File: config.mk
export PLATFORM = asap7
export DESIGN_NAME = frame_output_fifo
export DESIGN_NICKNAME = d
export VERILOG_FILES = /design/src/rtl/frame_output_fifo.sv
export SDC_FILE = /design/constraint.sdc
export NUM_CORES = 1
export LEC_CHECK = 0
export ABC_AREA = 0
export CORE_MARGIN = 3
export CORE_UTILIZATION = 30
export CORNER = WC
export CTS_CLUSTER_DIAMETER = 10
export DETAILED_ROUTE_END_ITERATION = 12
export DONT_BUFFER_PORTS = 1
export HOLD_SLACK_MARGIN = 8.0
export PLACE_DENSITY = 0.54
export SYNTH_ARGS = -nofsm -noshare
export SYNTH_HDL_FRONTEND = slang
export SYNTH_SLANG_ARGS = --single-unit
export TNS_END_PERCENT = 100
File: constraint.sdc
# times in ps, capacitances in fF
create_clock -name ClkxCI -period 758 [get_ports ClkxCI]
set_clock_uncertainty 15 [all_clocks]
set_input_delay 113.7 -clock ClkxCI [delete_from_list [all_inputs] [get_ports ClkxCI]]
set_output_delay 113.7 -clock ClkxCI [all_outputs]
set_load 1 [all_outputs]
File: src/rtl/frame_output_fifo.sv
// Frame output buffer: body bytes and closing headers are queued separately,
// then emitted per frame as header bytes (LSB first) followed by the body.
module frame_output_fifo #(
   parameter int FRAME_SIZE = 16,
   parameter int BODY_DEPTH = 64,
   parameter int HDR_DEPTH  = 4,
   parameter int LEN_WIDTH  = 32
) (
   input  logic                  ClkxCI,
   input  logic                  RstxRI,
   input  logic [7:0]            BodyDataxDI,
   input  logic                  BodyStrobexSI,
   input  logic [FRAME_SIZE-1:0] HeaderDataxDI,
   input  logic                  HeaderStrobexSI,
   output logic [7:0]            BufOutxDO,
   output logic                  OutputValidxSO,
   input  logic                  RdStrobexSI,
   output logic                  BuffersEmptyxSO,
   output logic                  BodyFullxSO,
   output logic                  OverflowxSO,
   output logic [LEN_WIDTH-1:0]  LengthxDO
);

   localparam int BAW = $clog2(BODY_DEPTH);
   localparam int HAW = $clog2(HDR_DEPTH);
   localparam int CW  = $clog2(2 * FRAME_SIZE + 1);
   localparam int NB  = FRAME_SIZE / 8;
   localparam int HW  = FRAME_SIZE + CW;

   localparam logic [BAW:0] B_FULL   = (BAW + 1)'(BODY_DEPTH);
   localparam logic [BAW:0] B_ALMOST = (BAW + 1)'(BODY_DEPTH - 1);
   localparam logic [HAW:0] H_FULL   = (HAW + 1)'(HDR_DEPTH);
   localparam logic [CW-1:0] C_MAX   = CW'(2 * FRAME_SIZE);
   localparam logic [1:0] LAST_IDX   = 2'(NB - 1);

   typedef enum logic [1:0] {
      IDLE,
      HDR,
      BODY
   } state_t;

   state_t state, state_nxt;

   logic [7:0]    body_mem [BODY_DEPTH];
   logic [BAW:0]  body_wr, body_rd, body_cnt;
   logic [HW-1:0] hdr_mem [HDR_DEPTH];
   logic [HAW:0]  hdr_wr, hdr_rd, hdr_cnt;

   logic [CW-1:0] open_cnt, frame_cnt;
   logic [CW-1:0] remain, remain_nxt;
   logic [1:0]    idx, idx_nxt;

   logic          body_push, hdr_push;
   logic          body_pop, hdr_pop;
   logic          rd_ok, ovf_evt;
   logic          body_full_now, hdr_full_now, open_full;

   logic [HW-1:0] hdr_head;
   logic [31:0]   hdr_word;
   logic [CW-1:0] head_cnt;
   logic [7:0]    hdr_byte;

   assign body_cnt      = body_wr - body_rd;
   assign hdr_cnt       = hdr_wr - hdr_rd;
   assign body_full_now = (body_cnt == B_FULL);
   assign hdr_full_now  = (hdr_cnt == H_FULL);
   assign open_full     = (open_cnt == C_MAX);

   // Fullness is judged on current occupancy, so a same-cycle read never
   // makes room for a write.
   assign body_push = BodyStrobexSI & ~body_full_now & ~open_full;
   assign hdr_push  = HeaderStrobexSI & ~hdr_full_now;
   assign ovf_evt   = (BodyStrobexSI & ~body_push)
                    | (HeaderStrobexSI & ~hdr_push);

   assign frame_cnt = open_cnt + {{(CW-1){1'b0}}, body_push};

   assign hdr_head = hdr_mem[hdr_rd[HAW-1:0]];
   assign hdr_word = 32'(hdr_head[HW-1:CW]);
   assign head_cnt = hdr_head[CW-1:0];
   assign hdr_byte = hdr_word[{idx, 3'b000} +: 8];

   always_comb begin
      state_nxt  = state;
      idx_nxt    = idx;
      remain_nxt = remain;
      hdr_pop    = 1'b0;
      body_pop   = 1'b0;
      unique case (state)
         IDLE: begin
            // A header arriving into an idle block is presented next cycle.
            if ((hdr_cnt != '0) || hdr_push) begin
               state_nxt = HDR;
               idx_nxt   = 2'd0;
            end
         end
         HDR: begin
            if (RdStrobexSI) begin
               if (idx == LAST_IDX) begin
                  if (head_cnt != '0) begin
                     state_nxt  = BODY;
                     remain_nxt = head_cnt;
                  end else begin
                     hdr_pop   = 1'b1;
                     state_nxt = IDLE;
                  end
               end else begin
                  idx_nxt = idx + 2'd1;
               end
            end
         end
         BODY: begin
            if (RdStrobexSI) begin
               body_pop   = 1'b1;
               remain_nxt = remain - CW'(1);
               if (remain == CW'(1)) begin
                  hdr_pop   = 1'b1;
                  state_nxt = IDLE;
               end
            end
         end
         default: state_nxt = IDLE;
      endcase
   end

   assign rd_ok          = RdStrobexSI & (state != IDLE);
   assign OutputValidxSO = (state != IDLE);

   always_comb begin
      BufOutxDO = 8'h00;
      if (state == HDR) begin
         BufOutxDO = hdr_byte;
      end else if (state == BODY) begin
         BufOutxDO = body_mem[body_rd[BAW-1:0]];
      end
   end

   assign BuffersEmptyxSO = (body_cnt == '0) & (hdr_cnt == '0)
                          & (open_cnt == '0) & (state == IDLE);
   assign BodyFullxSO     = (body_cnt >= B_ALMOST);

   always_ff @(posedge ClkxCI) begin
      if (body_push) begin
         body_mem[body_wr[BAW-1:0]] <= BodyDataxDI;
      end
      if (hdr_push) begin
         hdr_mem[hdr_wr[HAW-1:0]] <= {HeaderDataxDI, frame_cnt};
      end
   end

   always_ff @(posedge ClkxCI or posedge RstxRI) begin
      if (RstxRI) begin
         body_wr     <= '0;
         body_rd     <= '0;
         hdr_wr      <= '0;
         hdr_rd      <= '0;
         open_cnt    <= '0;
         state       <= IDLE;
         idx         <= 2'd0;
         remain      <= '0;
         LengthxDO   <= '0;
         OverflowxSO <= 1'b0;
      end else begin
         state  <= state_nxt;
         idx    <= idx_nxt;
         remain <= remain_nxt;
         if (body_push) begin
            body_wr <= body_wr + (BAW + 1)'(1);
         end
         if (body_pop) begin
            body_rd <= body_rd + (BAW + 1)'(1);
         end
         if (hdr_push) begin
            hdr_wr <= hdr_wr + (HAW + 1)'(1);
         end
         if (hdr_pop) begin
            hdr_rd <= hdr_rd + (HAW + 1)'(1);
         end
         if (HeaderStrobexSI) begin
            open_cnt <= '0;
         end else if (body_push) begin
            open_cnt <= open_cnt + CW'(1);
         end
         if (rd_ok) begin
            LengthxDO <= LengthxDO + LEN_WIDTH'(1);
         end
         if (ovf_evt) begin
            OverflowxSO <= 1'b1;
         end
      end
   end

endmodule

==> flow_metrics.tcl, run 1 <==
set metrics [dict create \
    top_area_cell_type_share_of_the_netlist_area 0.360 \
    cts_clock_pin_slew_for_the_worst_setup_and_hold_paths_ps 24 \
    cts_max_path_buffers 3 \
    antenna_cells 0 \
    drive_gt1_frac 0.205 \
    synth.lib_cells_used.distinct 42 \
    post-dp-hpwl_um 7610 \
    multi_input_comb_area_sq_um 231 \
    cts.root.buffer_cell "BUFx8_ASAP7_75t_R" \
    postLayoutCellArea_sq_um 525 \
    cts_tree "done" \
    mostFrequentLayoutCells "AO21x1_ASAP7_75t_R, INVx1_ASAP7_75t_R, DFFHQNx1_ASAP7_75t_R, AND3x1_ASAP7_75t_R, NAND2x1_ASAP7_75t_R" \
    cellPowerDensity_nw_per_um2 8420 \
    timing.critical_path.to_type "output port" \
    layout.cells.most_common "AO21x1_ASAP7_75t_R" \
    syn2layout_area_growth_pct 8.22 \
    cp.arrival_ps 739 \
    route.detailed.drc 0 \
    design.core.area_sq_um 1610 \
    sequential_cell_area_fraction_in_the_yosys_report 0.414 \
    finalWorstPathRequiredPeriod_ps 868 \
    syn-instance-count 4060 \
    floorplan.die_area_sq_um 2140 \
    drv.max_cap_violation_count 0 \
    h-tree-depth 2 \
    startpoint "body_rd[1]" \
    yosys_warnings 1 \
    mean_cell_area_of_the_mapped_netlist_sq_um 0.120 \
    power.static_leakage_uw 6.32 \
    drt-total-wl_um 12800 \
    num_rows 148 \
    seqCellArea_sq_um 201 \
    drt-vias-per-instance 7.79 \
    overall_die_width_um 46.2 \
    clock_sink_count 669 \
    worst_slack_ps -110 \
    drtAntennaViolNets 0 \
    wl_m3_um 6010 \
    grt.overflow.total 0 \
    hold_viol_final 0 \
    timing.fmax_mhz 1150 \
    first_global_vias 30300 \
    grt_pass1_wl_um 18600 \
    drt_first_iter_violations 902 \
    power.ir.vdd_worst_v 0.00322 \
    floorplan.initialDensity 0.302 \
    hold_ws_ps 16.2 \
    worstPathRequired_ps 629 \
    clk_latency_ps 145 \
    number_of_flip_flops_and_latches_in_the_synthesized_netlist 669 \
    crit_fanout 8 \
    regToRegStartpoint "body_rd[1]" \
    unrepaired_setup_endpoints_after_global_routing "true" \
    pin_count_of_the_biggest_net_entering_global_routing 73 \
    totalPowerFinal_uw 4420 \
    max_slew.worst_pin.slew_ps 252 \
    setup_crit_start_kind "register" \
    detail_route.wl_per_cell_um 2.85 \
    port_buffers 0 \
    wl_m2_um 5560 \
    timing_max_transition_violations_final 0 \
    run_status "finished, violations left" \
    top_layer "M6" \
    fillerInstances 7374 \
    grt_usage 0.0684 \
    report.final.setup_viol 10 \
    boundary_pins 73 \
    dr_total_vias 35000 \
    design.final.nets 4129 \
    cts_inserted_buffers 42 \
    placement.cell_area_sq_um 488 \
    route.m4.wl_um 1050 \
    min-delay-path-class "in2async" \
    violations_in_the_final_reports "negative setup slack" \
    crit_type "reg2out" \
    netlist_top_cells_area "DFFHQNx1_ASAP7_75t_R, AO21x1_ASAP7_75t_R, AND3x1_ASAP7_75t_R, OA211x2_ASAP7_75t_R, NAND2x1_ASAP7_75t_R" \
    netlist_area_sq_um 486 \
    layout_worst_path_cycle_share 1.15 \
    place_congestion 0.572 \
    drt_pre_antenna_iters 6 \
    maxSlewHeadroom 0.213 \
    yosysTopAreaCell "DFFHQNx1_ASAP7_75t_R" \
    finish.utilization 0.327 \
    dieHeight_um 46.2 \
]
## synth_stat cells, drive strengths merged
cell / n
AO32: 9
AO211: 2
TIEHI: 1
XOR2: 3
OA211: 301
OR4: 11
OR2: 8
FA: 1
MAJ: 3
AO22: 1
AND3: 584
AO21: 657
DFFASRHQN: 69
NAND3: 2
AO221: 2
BUF: 350
AOI21: 25
AND4: 4
INV: 629
XNOR2: 59
AND2: 26
OA21: 33
AO31: 1
AOI22: 2
NAND2: 361
NOR2: 113
NOR3: 2
OR3: 176
OAI22: 2
AO222: 1
DFFHQN: 600
OR5: 7
OAI21: 15
## area by class of cell
cell class / count / area share
multi-input cells: 2411 / 0.439
well taps: 371 / 0.0206
inverters: 629 / 0.0527
flip-flops and latches: 669 / 0.383
clock inverters: 11 / 0.00541
tie cells: 69 / 0.00574
clock buffers: 61 / 0.0291
repair buffers: 277 / 0.0645
## timing repair
item,in CTS,in global routing
pin swaps,9,29
cloned,29,3
setup endpoints to repair,10,356
setup buffers,9,14
endpoints found under the hold margin,577,0
hold buffers,72,0
## worst max-delay path, stage by stage, from the launching register on
cell                     delay (ps)
DFFASRHQNx1_ASAP7_75t_R          95
BUFx10_ASAP7_75t_R               52
BUFx16f_ASAP7_75t_R              40
BUFx12f_ASAP7_75t_R              34
NAND2x1_ASAP7_75t_R              14
OA211x2_ASAP7_75t_R              58
OR3x1_ASAP7_75t_R                50
OA21x2_ASAP7_75t_R               31
AO21x1_ASAP7_75t_R               43
AO21x1_ASAP7_75t_R               47
AO21x1_ASAP7_75t_R               51
AO32x1_ASAP7_75t_R               60
## per-layer routing
metal / GRT usage / vias to the layer above
M7: 0 / -
M6: 0 / 0
M5: 0.00825 / 2
M4: 0.0127 / 114
M3: 0.135 / 1690
M2: 0.174 / 19800
M1: - / 13400
## through the flow
stage | setup TNS, ps | setup WS, ps | instances
after global placement | 0 | 14.5 | 4299
final | -872 | -110 | 4498
after floorplan | -138 | -3.19 | 4128
after detailed placement | 0 | 18.1 | 4299
after CTS | -857 | -99.0 | 4481
after global routing | -1238 | -129 | 4498
## cell families after synthesis
group	share of synthesized area
other	0.0000901
xor gates and xnor gates	0.0205
buffers and inverters	0.112
DFF	0.414
and+or+nand+nor	0.238
adders and majority gates	0.00123
AOI/OAI and AO/OA	0.214
## flip-flops by register name, summed over array words and instances, names as in the netlist, 6 cells and up
name       cells
open_cnt       6
remain         6
body_wr        7
body_mem     512
body_rd        7
hdr_mem       88
LengthxDO     32
## report_power, final
part           switching [uW]  internal (uW)
clock network             311            337
logic                    1090           1070
registers                 196           1410
## final timing paths
| path | end | slack (ps) | cells after the start |
|---|---|---|---|
| max in group asynchronous | body_wr[3] | 541 | 4 |
| min in group ClkxCI | hdr_mem[0][8] | 21 | 3 |
| worst min-delay path | remain[3] | 16 | 3 |
| worst min register to register | remain[5] | 78 | 1 |
| worst max register to register | body_mem[1][7] | 3 | 14 |
| worst max-delay path | BufOutxDO[0] | -110 | 11 |
Power figures use the tool's default switching activity.
==> run 2: changes to the inputs <==
--- a/config.mk
+++ b/config.mk
@@ -13,7 +13,7 @@
 export DETAILED_ROUTE_END_ITERATION = 12
 export DONT_BUFFER_PORTS = 1
 export HOLD_SLACK_MARGIN = 8.0
-export PLACE_DENSITY = 0.54
+export PLACE_DENSITY = 0.52
 export SYNTH_ARGS = -nofsm -noshare
 export SYNTH_HDL_FRONTEND = slang
 export SYNTH_SLANG_ARGS = --single-unit
==> constraint.sdc (replaced) <==
# times in ps, capacitances in fF
create_clock -name ClkxCI -period 800 [get_ports ClkxCI]
set_clock_uncertainty 15 [all_clocks]
set_input_delay 120 -clock ClkxCI [delete_from_list [all_inputs] [get_ports ClkxCI]]
set_output_delay 120 -clock ClkxCI [all_outputs]
set_load 1 [all_outputs]
==> run 2 against run 1 <==
The flow still finishes with violations (negative setup slack); critical path type unchanged; sequential share of layout area is 0.58 points higher; largest cell class unchanged; clock power is 3% lower; flip-flop and latch count stayed put; setup slack better by 53 ps; die area stayed put.
==> flow_metrics.tcl, run 2 (synthesis gave the netlist of run 1 again) <==
set metrics [dict create \
    run_status "finished, violations left" \
    violations_in_the_final_reports "negative setup slack" \
    power.static_leakage_uw 6.07 \
    route.detailed.drc 0 \
    drt_pre_antenna_iters 4 \
    drtAntennaViolNets 0 \
    drv.max_cap_violation_count 0 \
    post_placement_cell_count 4245 \
    cts_tree "done" \
    unrepaired_setup_endpoints_after_global_routing "true" \
    grt_usage 0.0682 \
    finalWorstPathRequiredPeriod_ps 857 \
    design.final.nets 4058 \
    post-dp-hpwl_um 7400 \
    clk_latency_ps 144 \
    drt_first_iter_violations 872 \
    report.final.setup_viol 10 \
    timing.critical_path.to_type "output port" \
    port_buffers 0 \
    min-delay-path-class "in2reg" \
    cellPowerDensity_nw_per_um2 8020 \
    layout.cells.most_common "AO21x1_ASAP7_75t_R" \
    timing.fmax_mhz 1170 \
    flip_flop_count_of_the_largest_register_after_layout 512 \
    floorplan.initialDensity 0.302 \
    maxSlewHeadroom 0.0424 \
    hold_sp "HeaderStrobexSI" \
    fillerInstances 7505 \
    clock_sink_count 669 \
    max_slew.worst_pin.slew_ps 306 \
    overall_die_width_um 46.2 \
    crit_fanout 34 \
    crit_type "reg2out" \
    mostFrequentLayoutCells "AO21x1_ASAP7_75t_R, INVx1_ASAP7_75t_R, DFFHQNx1_ASAP7_75t_R, AND3x1_ASAP7_75t_R, OA211x2_ASAP7_75t_R" \
    design.core.area_sq_um 1610 \
    h-tree-depth 2 \
    worst-r2r-setup-slack_ps 14 \
    setup_crit_start_kind "register" \
    hold_viol_final 0 \
    totalPowerFinal_uw 4150 \
    drt-total-wl_um 12800 \
    finish.utilization 0.322 \
    syn2layout_area_growth_pct 6.62 \
    grt_pass1_wl_um 18500 \
    dr_total_vias 34900 \
    cts_max_path_buffers 3 \
    power.ir.vdd_worst_v 0.00345 \
    cp.arrival_ps 722 \
    reg2reg_depth 13 \
    place_congestion 0.564 \
    worstPathRequired_ps 665 \
    final-instance-count-excl-fill 4431 \
    critical_path.reg2reg.endpoint "body_mem[37][6]" \
    drt-vias-per-instance 7.89 \
    detail_route.wl_per_cell_um 2.90 \
    hold-path-cell-count 3 \
    drive_gt1_frac 0.198 \
    cts_inserted_buffers 42 \
    dieHeight_um 46.2 \
    antenna_cells 0 \
    pin_count_of_the_biggest_net_entering_global_routing 73 \
    boundary_pins 73 \
    first_global_vias 29500 \
    hold_critical_path_endpoint "open_cnt[3]" \
    floorplan.die_area_sq_um 2140 \
    cts.root.buffer_cell "BUFx8_ASAP7_75t_R" \
    regToRegStartpoint "body_rd[0]" \
    layout_worst_path_cycle_share 1.07 \
    cts_clock_pin_slew_for_the_worst_setup_and_hold_paths_ps 24 \
    timing_max_transition_violations_final 0 \
    num_rows 148 \
    worst_slack_ps -57.2 \
    grt.overflow.total 0 \
]
## run 2: cell count changes in the layout (fill, tap and decap cells not counted), sizes merged
cell	change
CKINVDC	-4
BUF	-70
INV	+7
## run 2: layout make-up
| class | instances | area [sq um] | area share |
|---|---|---|---|
| Tap cell | 371 | 10.8 | 0.0209 |
| Tie cell | 69 | 3.02 | 0.00583 |
| Multi-Input combinational cell | 2411 | 232 | 0.448 |
| Sequential cell | 669 | 201 | 0.389 |
| Timing Repair Buffer | 206 | 25.1 | 0.0485 |
| Clock buffer | 62 | 16.0 | 0.0309 |
| Inverter | 629 | 27.7 | 0.0535 |
| Clock inverter | 14 | 1.98 | 0.00383 |
## run 2: routing by layer
layer / routed length (um) / vias to the layer above / global-route usage
M5: 146 / 0 / 0.00736
M4: 1130 / 106 / 0.0165
M7: 0 / - / 0
M3: 5770 / 1779 / 0.127
M2: 5790 / 19800 / 0.180
M1: - / 13300 / -
M6: 0 / 0 / 0
## run 2: worst max-delay path by stage
stage	endpoint	cells after the start	from	slack [ps]
floorplan	BuffersEmptyxSO	13	body_rd[0]	5
global placement	BufOutxDO[2]	9	body_rd[0]	45
detailed placement	BufOutxDO[2]	9	body_rd[0]	45
CTS	BufOutxDO[2]	10	body_rd[1]	-58
global route	BufOutxDO[1]	11	body_rd[1]	-78
finish	BufOutxDO[2]	9	body_rd[0]	-57
## run 2: critical path, cell delays in order (launching register included)
cell,delay (ps)
DFFASRHQNx1_ASAP7_75t_R,119
BUFx10_ASAP7_75t_R,59
BUFx12f_ASAP7_75t_R,35
OA211x2_ASAP7_75t_R,68
OR3x1_ASAP7_75t_R,49
AND3x1_ASAP7_75t_R,39
OA21x2_ASAP7_75t_R,40
AO21x1_ASAP7_75t_R,42
AO21x2_ASAP7_75t_R,50
AO32x1_ASAP7_75t_R,55
## run 2: what timing repair did
item | in CTS | in global routing
gates cloned | 16 | 4
hold endpoints to repair | 520 | 0
setup buffers | 13 | 2
setup endpoints to repair | 10 | 446
hold buffers | 76 | 0
pin swaps | 19 | 32
## run 2: report_power, final
| group | total [uW] | internal (uW) | switching [uW] |
|---|---|---|---|
| sequential | 1530 | 1340 | 192 |
| combinational | 1990 | 971 | 1010 |
| clock | 630 | 334 | 296 |
## run 2: through the flow
step | worst slack [ps] | setup TNS, ps | cell area (sq um) | hold WS [ps]
after floorplan | 5.08 | 0 | 489 | 70.7
after global placement | 44.8 | 0 | 482 | 77.7
after detailed placement | 44.8 | 0 | 482 | 78.0
after CTS | -57.8 | -524 | 515 | 8.20
after global routing | -78.1 | -710 | 518 | 8.02
final | -57.2 | -455 | 518 | 18.8
==> run 3: changes to the inputs <==
--- a/config.mk
+++ b/config.mk
@@ -6,6 +6,8 @@
 export NUM_CORES = 1
 export LEC_CHECK = 0
 export ABC_AREA = 0
+export CELL_PAD_IN_SITES_DETAIL_PLACEMENT = 2
+export CELL_PAD_IN_SITES_GLOBAL_PLACEMENT = 2
 export CORE_MARGIN = 3
 export CORE_UTILIZATION = 30
 export CORNER = WC
@@ -13,7 +15,8 @@
 export DETAILED_ROUTE_END_ITERATION = 12
 export DONT_BUFFER_PORTS = 1
 export HOLD_SLACK_MARGIN = 8.0
-export PLACE_DENSITY = 0.52
+export PLACE_DENSITY = 0.68
+export RECOVER_POWER = 50
 export SYNTH_ARGS = -nofsm -noshare
 export SYNTH_HDL_FRONTEND = slang
 export SYNTH_SLANG_ARGS = --single-unit
==> run 3 against run 2 <==
The flow finishes with violations (max-slew violations, negative setup slack); clock-buffer cell count is 6 higher; sequential power hardly changed; setup slack got worse by 23 ps; sequential share of layout area down 0.79 points; via count is 3.0% higher; final cell count rose by 1.5%; wire length increased by 12%; clock power increased by 16%; die area unchanged; combinational power up 4%; fmax shrank 2.6%; critical path type unchanged.
==> flow_metrics.tcl, run 3 (synthesis gave the netlist of run 1 again) <==
set metrics [dict create \
    crit_fanout 41 \
    finish.utilization 0.329 \
    grt.overflow.total 0 \
    groute.layer.m2.usage 0.192 \
    grt_util_m3 0.151 \
    drtAntennaViolNets 0 \
    design.final.nets 4121 \
    cts_tree "done" \
    drt_first_iter_violations 780 \
    min-delay-path-class "in2reg" \
    power.static_leakage_uw 6.33 \
    finalWorstPathRequiredPeriod_ps 880 \
    max_slew.worst_pin.slew_ps 347 \
    path_delay_family "simple AND/OR/NAND/NOR gates" \
    drt_pre_antenna_iters 4 \
    drive_gt1_frac 0.210 \
    place_congestion 0.553 \
    groute.layer.m4.usage 0.0124 \
    antenna_cells 0 \
    place_ws_ps 10.7 \
    post-dp-hpwl_um 8320 \
    worstPathRequired_ps 665 \
    detail_route.wl_per_cell_um 3.18 \
    cts_clock_pin_slew_for_the_worst_setup_and_hold_paths_ps 25 \
    clk_latency_ps 150 \
    maxSlewHeadroom -0.0854 \
    cts_max_path_buffers 3 \
    cts_inserted_buffers 46 \
    timing.critical_path.to_type "output port" \
    cellPowerDensity_nw_per_um2 8210 \
    cp.arrival_ps 745 \
    port_buffers 0 \
    grt_most_used_layer "M2" \
    crit_type "reg2out" \
    unrepaired_setup_endpoints_after_global_routing "true" \
    cts.root.buffer_cell "BUFx8_ASAP7_75t_R" \
    run_status "finished, violations left" \
    dieHeight_um 46.2 \
    timing_max_transition_violations_final 137 \
    layout.cells.most_common "AO21x1_ASAP7_75t_R" \
    cpMaxStageDelayCell "DFFASRHQNx1_ASAP7_75t_R" \
    pin_count_of_the_biggest_net_entering_global_routing 73 \
    final-instance-count-excl-fill 4499 \
    setup_crit_start_kind "register" \
    violations_in_the_final_reports "max-slew violations, negative setup slack" \
    layout_worst_path_cycle_share 1.10 \
    timing.fmax_mhz 1140 \
    startpoint "body_rd[1]" \
    boundary_pins 73 \
    syn2layout_area_growth_pct 8.83 \
    route.detailed.drc 0 \
    power.ir.vdd_worst_v 0.00217 \
    hold_sp "HeaderDataxDI[8]" \
    first_global_vias 32600 \
    flip_flop_count_of_the_largest_register_after_layout 512 \
    num_rows 148 \
    regToRegStartpoint "body_rd[1]" \
    worst-r2r-setup-slack_ps -33 \
    floorplan.die_area_sq_um 2140 \
    drt-vias-per-instance 8.00 \
    h-tree-depth 2 \
    mostFrequentLayoutCells "AO21x1_ASAP7_75t_R, INVx1_ASAP7_75t_R, DFFHQNx1_ASAP7_75t_R, AND3x1_ASAP7_75t_R, OA211x2_ASAP7_75t_R" \
    grt_usage 0.0753 \
    overall_die_width_um 46.2 \
    drv.max_cap_violation_count 0 \
    design.core.area_sq_um 1610 \
    hold_viol_final 0 \
    totalPowerFinal_uw 4340 \
    worst_slack_ps -80.1 \
    dr_total_vias 36000 \
    cp_num_buf_inv 3 \
    report.final.setup_viol 184 \
    crit_chain "BUFx3 -> BUFx12f -> BUFx12f -> NAND2x1 -> OA211x2 -> OR3x1 -> AND3x1 -> OR3x1 -> AND3x1 -> AO21x1 -> AO32x1" \
    grt_pass1_wl_um 20300 \
    worst_path_largest_cell_delay_ps 103 \
    clock_sink_count 669 \
    drt-total-wl_um 14300 \
    post_placement_cell_count 4270 \
    floorplan.initialDensity 0.302 \
]
==> run 3: report_power, final <==
part	switching (uW)	total [uW]	internal, uW
clock network	317	732	414
registers	195	1540	1340
logic	1060	2070	1010
==> run 3: metal layers <==
metal | routed length [um] | up-vias
M7 | 0 | -
M5 | 163 | 5
M1 | - | 13400
M3 | 6780 | 1297
M4 | 873 | 105
M6 | 4 | 0
M2 | 6500 | 21200
==> run 3: worst register-to-register path, stage by stage, from the launching register on <==
cell	delay, ps
DFFASRHQNx1_ASAP7_75t_R	109
BUFx3_ASAP7_75t_R	43
BUFx2_ASAP7_75t_R	33
INVx3_ASAP7_75t_R	15
FAx1_ASAP7_75t_R	31
BUFx2_ASAP7_75t_R	44
MAJx2_ASAP7_75t_R	48
MAJx2_ASAP7_75t_R	45
OA21x2_ASAP7_75t_R	37
XNOR2x2_ASAP7_75t_R	49
BUFx2_ASAP7_75t_R	37
BUFx2_ASAP7_75t_R	39
OA211x2_ASAP7_75t_R	77
BUFx12f_ASAP7_75t_R	46
NAND2x2_ASAP7_75t_R	92
AO21x2_ASAP7_75t_R	46
==> run 3: final cells by class <==
type | instances | area, sq um
clock inverters | 17 | 3.05
well taps | 371 | 10.8
tie cells | 69 | 3.02
inverters | 629 | 27.7
clock buffers | 68 | 19.3
repair buffers | 264 | 31.4
fillers | 8957 | 1080
multi-input cells | 2412 | 232
flip-flops and latches | 669 | 201
==> run 3: timing repair <==
action,4_1_cts,5_1_grt
setup buffers,18,20
pin swaps,6,38
setup endpoints to repair,10,439
cloned,17,12
hold endpoints to repair,472,0
hold buffers,77,0
==> run 3: stage by stage <==
| stage | cell area, sq um | TNS, ps | hold slack, ps |
|---|---|---|---|
| final | 528 | -2313 | 23.3 |
| after floorplan | 489 | 0 | 70.7 |
| after CTS | 522 | -628 | 10.3 |
| after detailed placement | 485 | 0 | 75.7 |
| after global routing | 528 | -8125 | 10.9 |
| after global placement | 485 | 0 | 75.8 |
==> run 3: final timing paths <==
path	to	depth (start not counted)
hold reg to reg	body_wr[6]	1
setup / recovery	BufOutxDO[7]	11
hold / removal	hdr_mem[2][14]	3
setup reg to reg	body_mem[3][0]	15
min in group asynchronous	LengthxDO[17]	3
max in group asynchronous	body_rd[4]	3
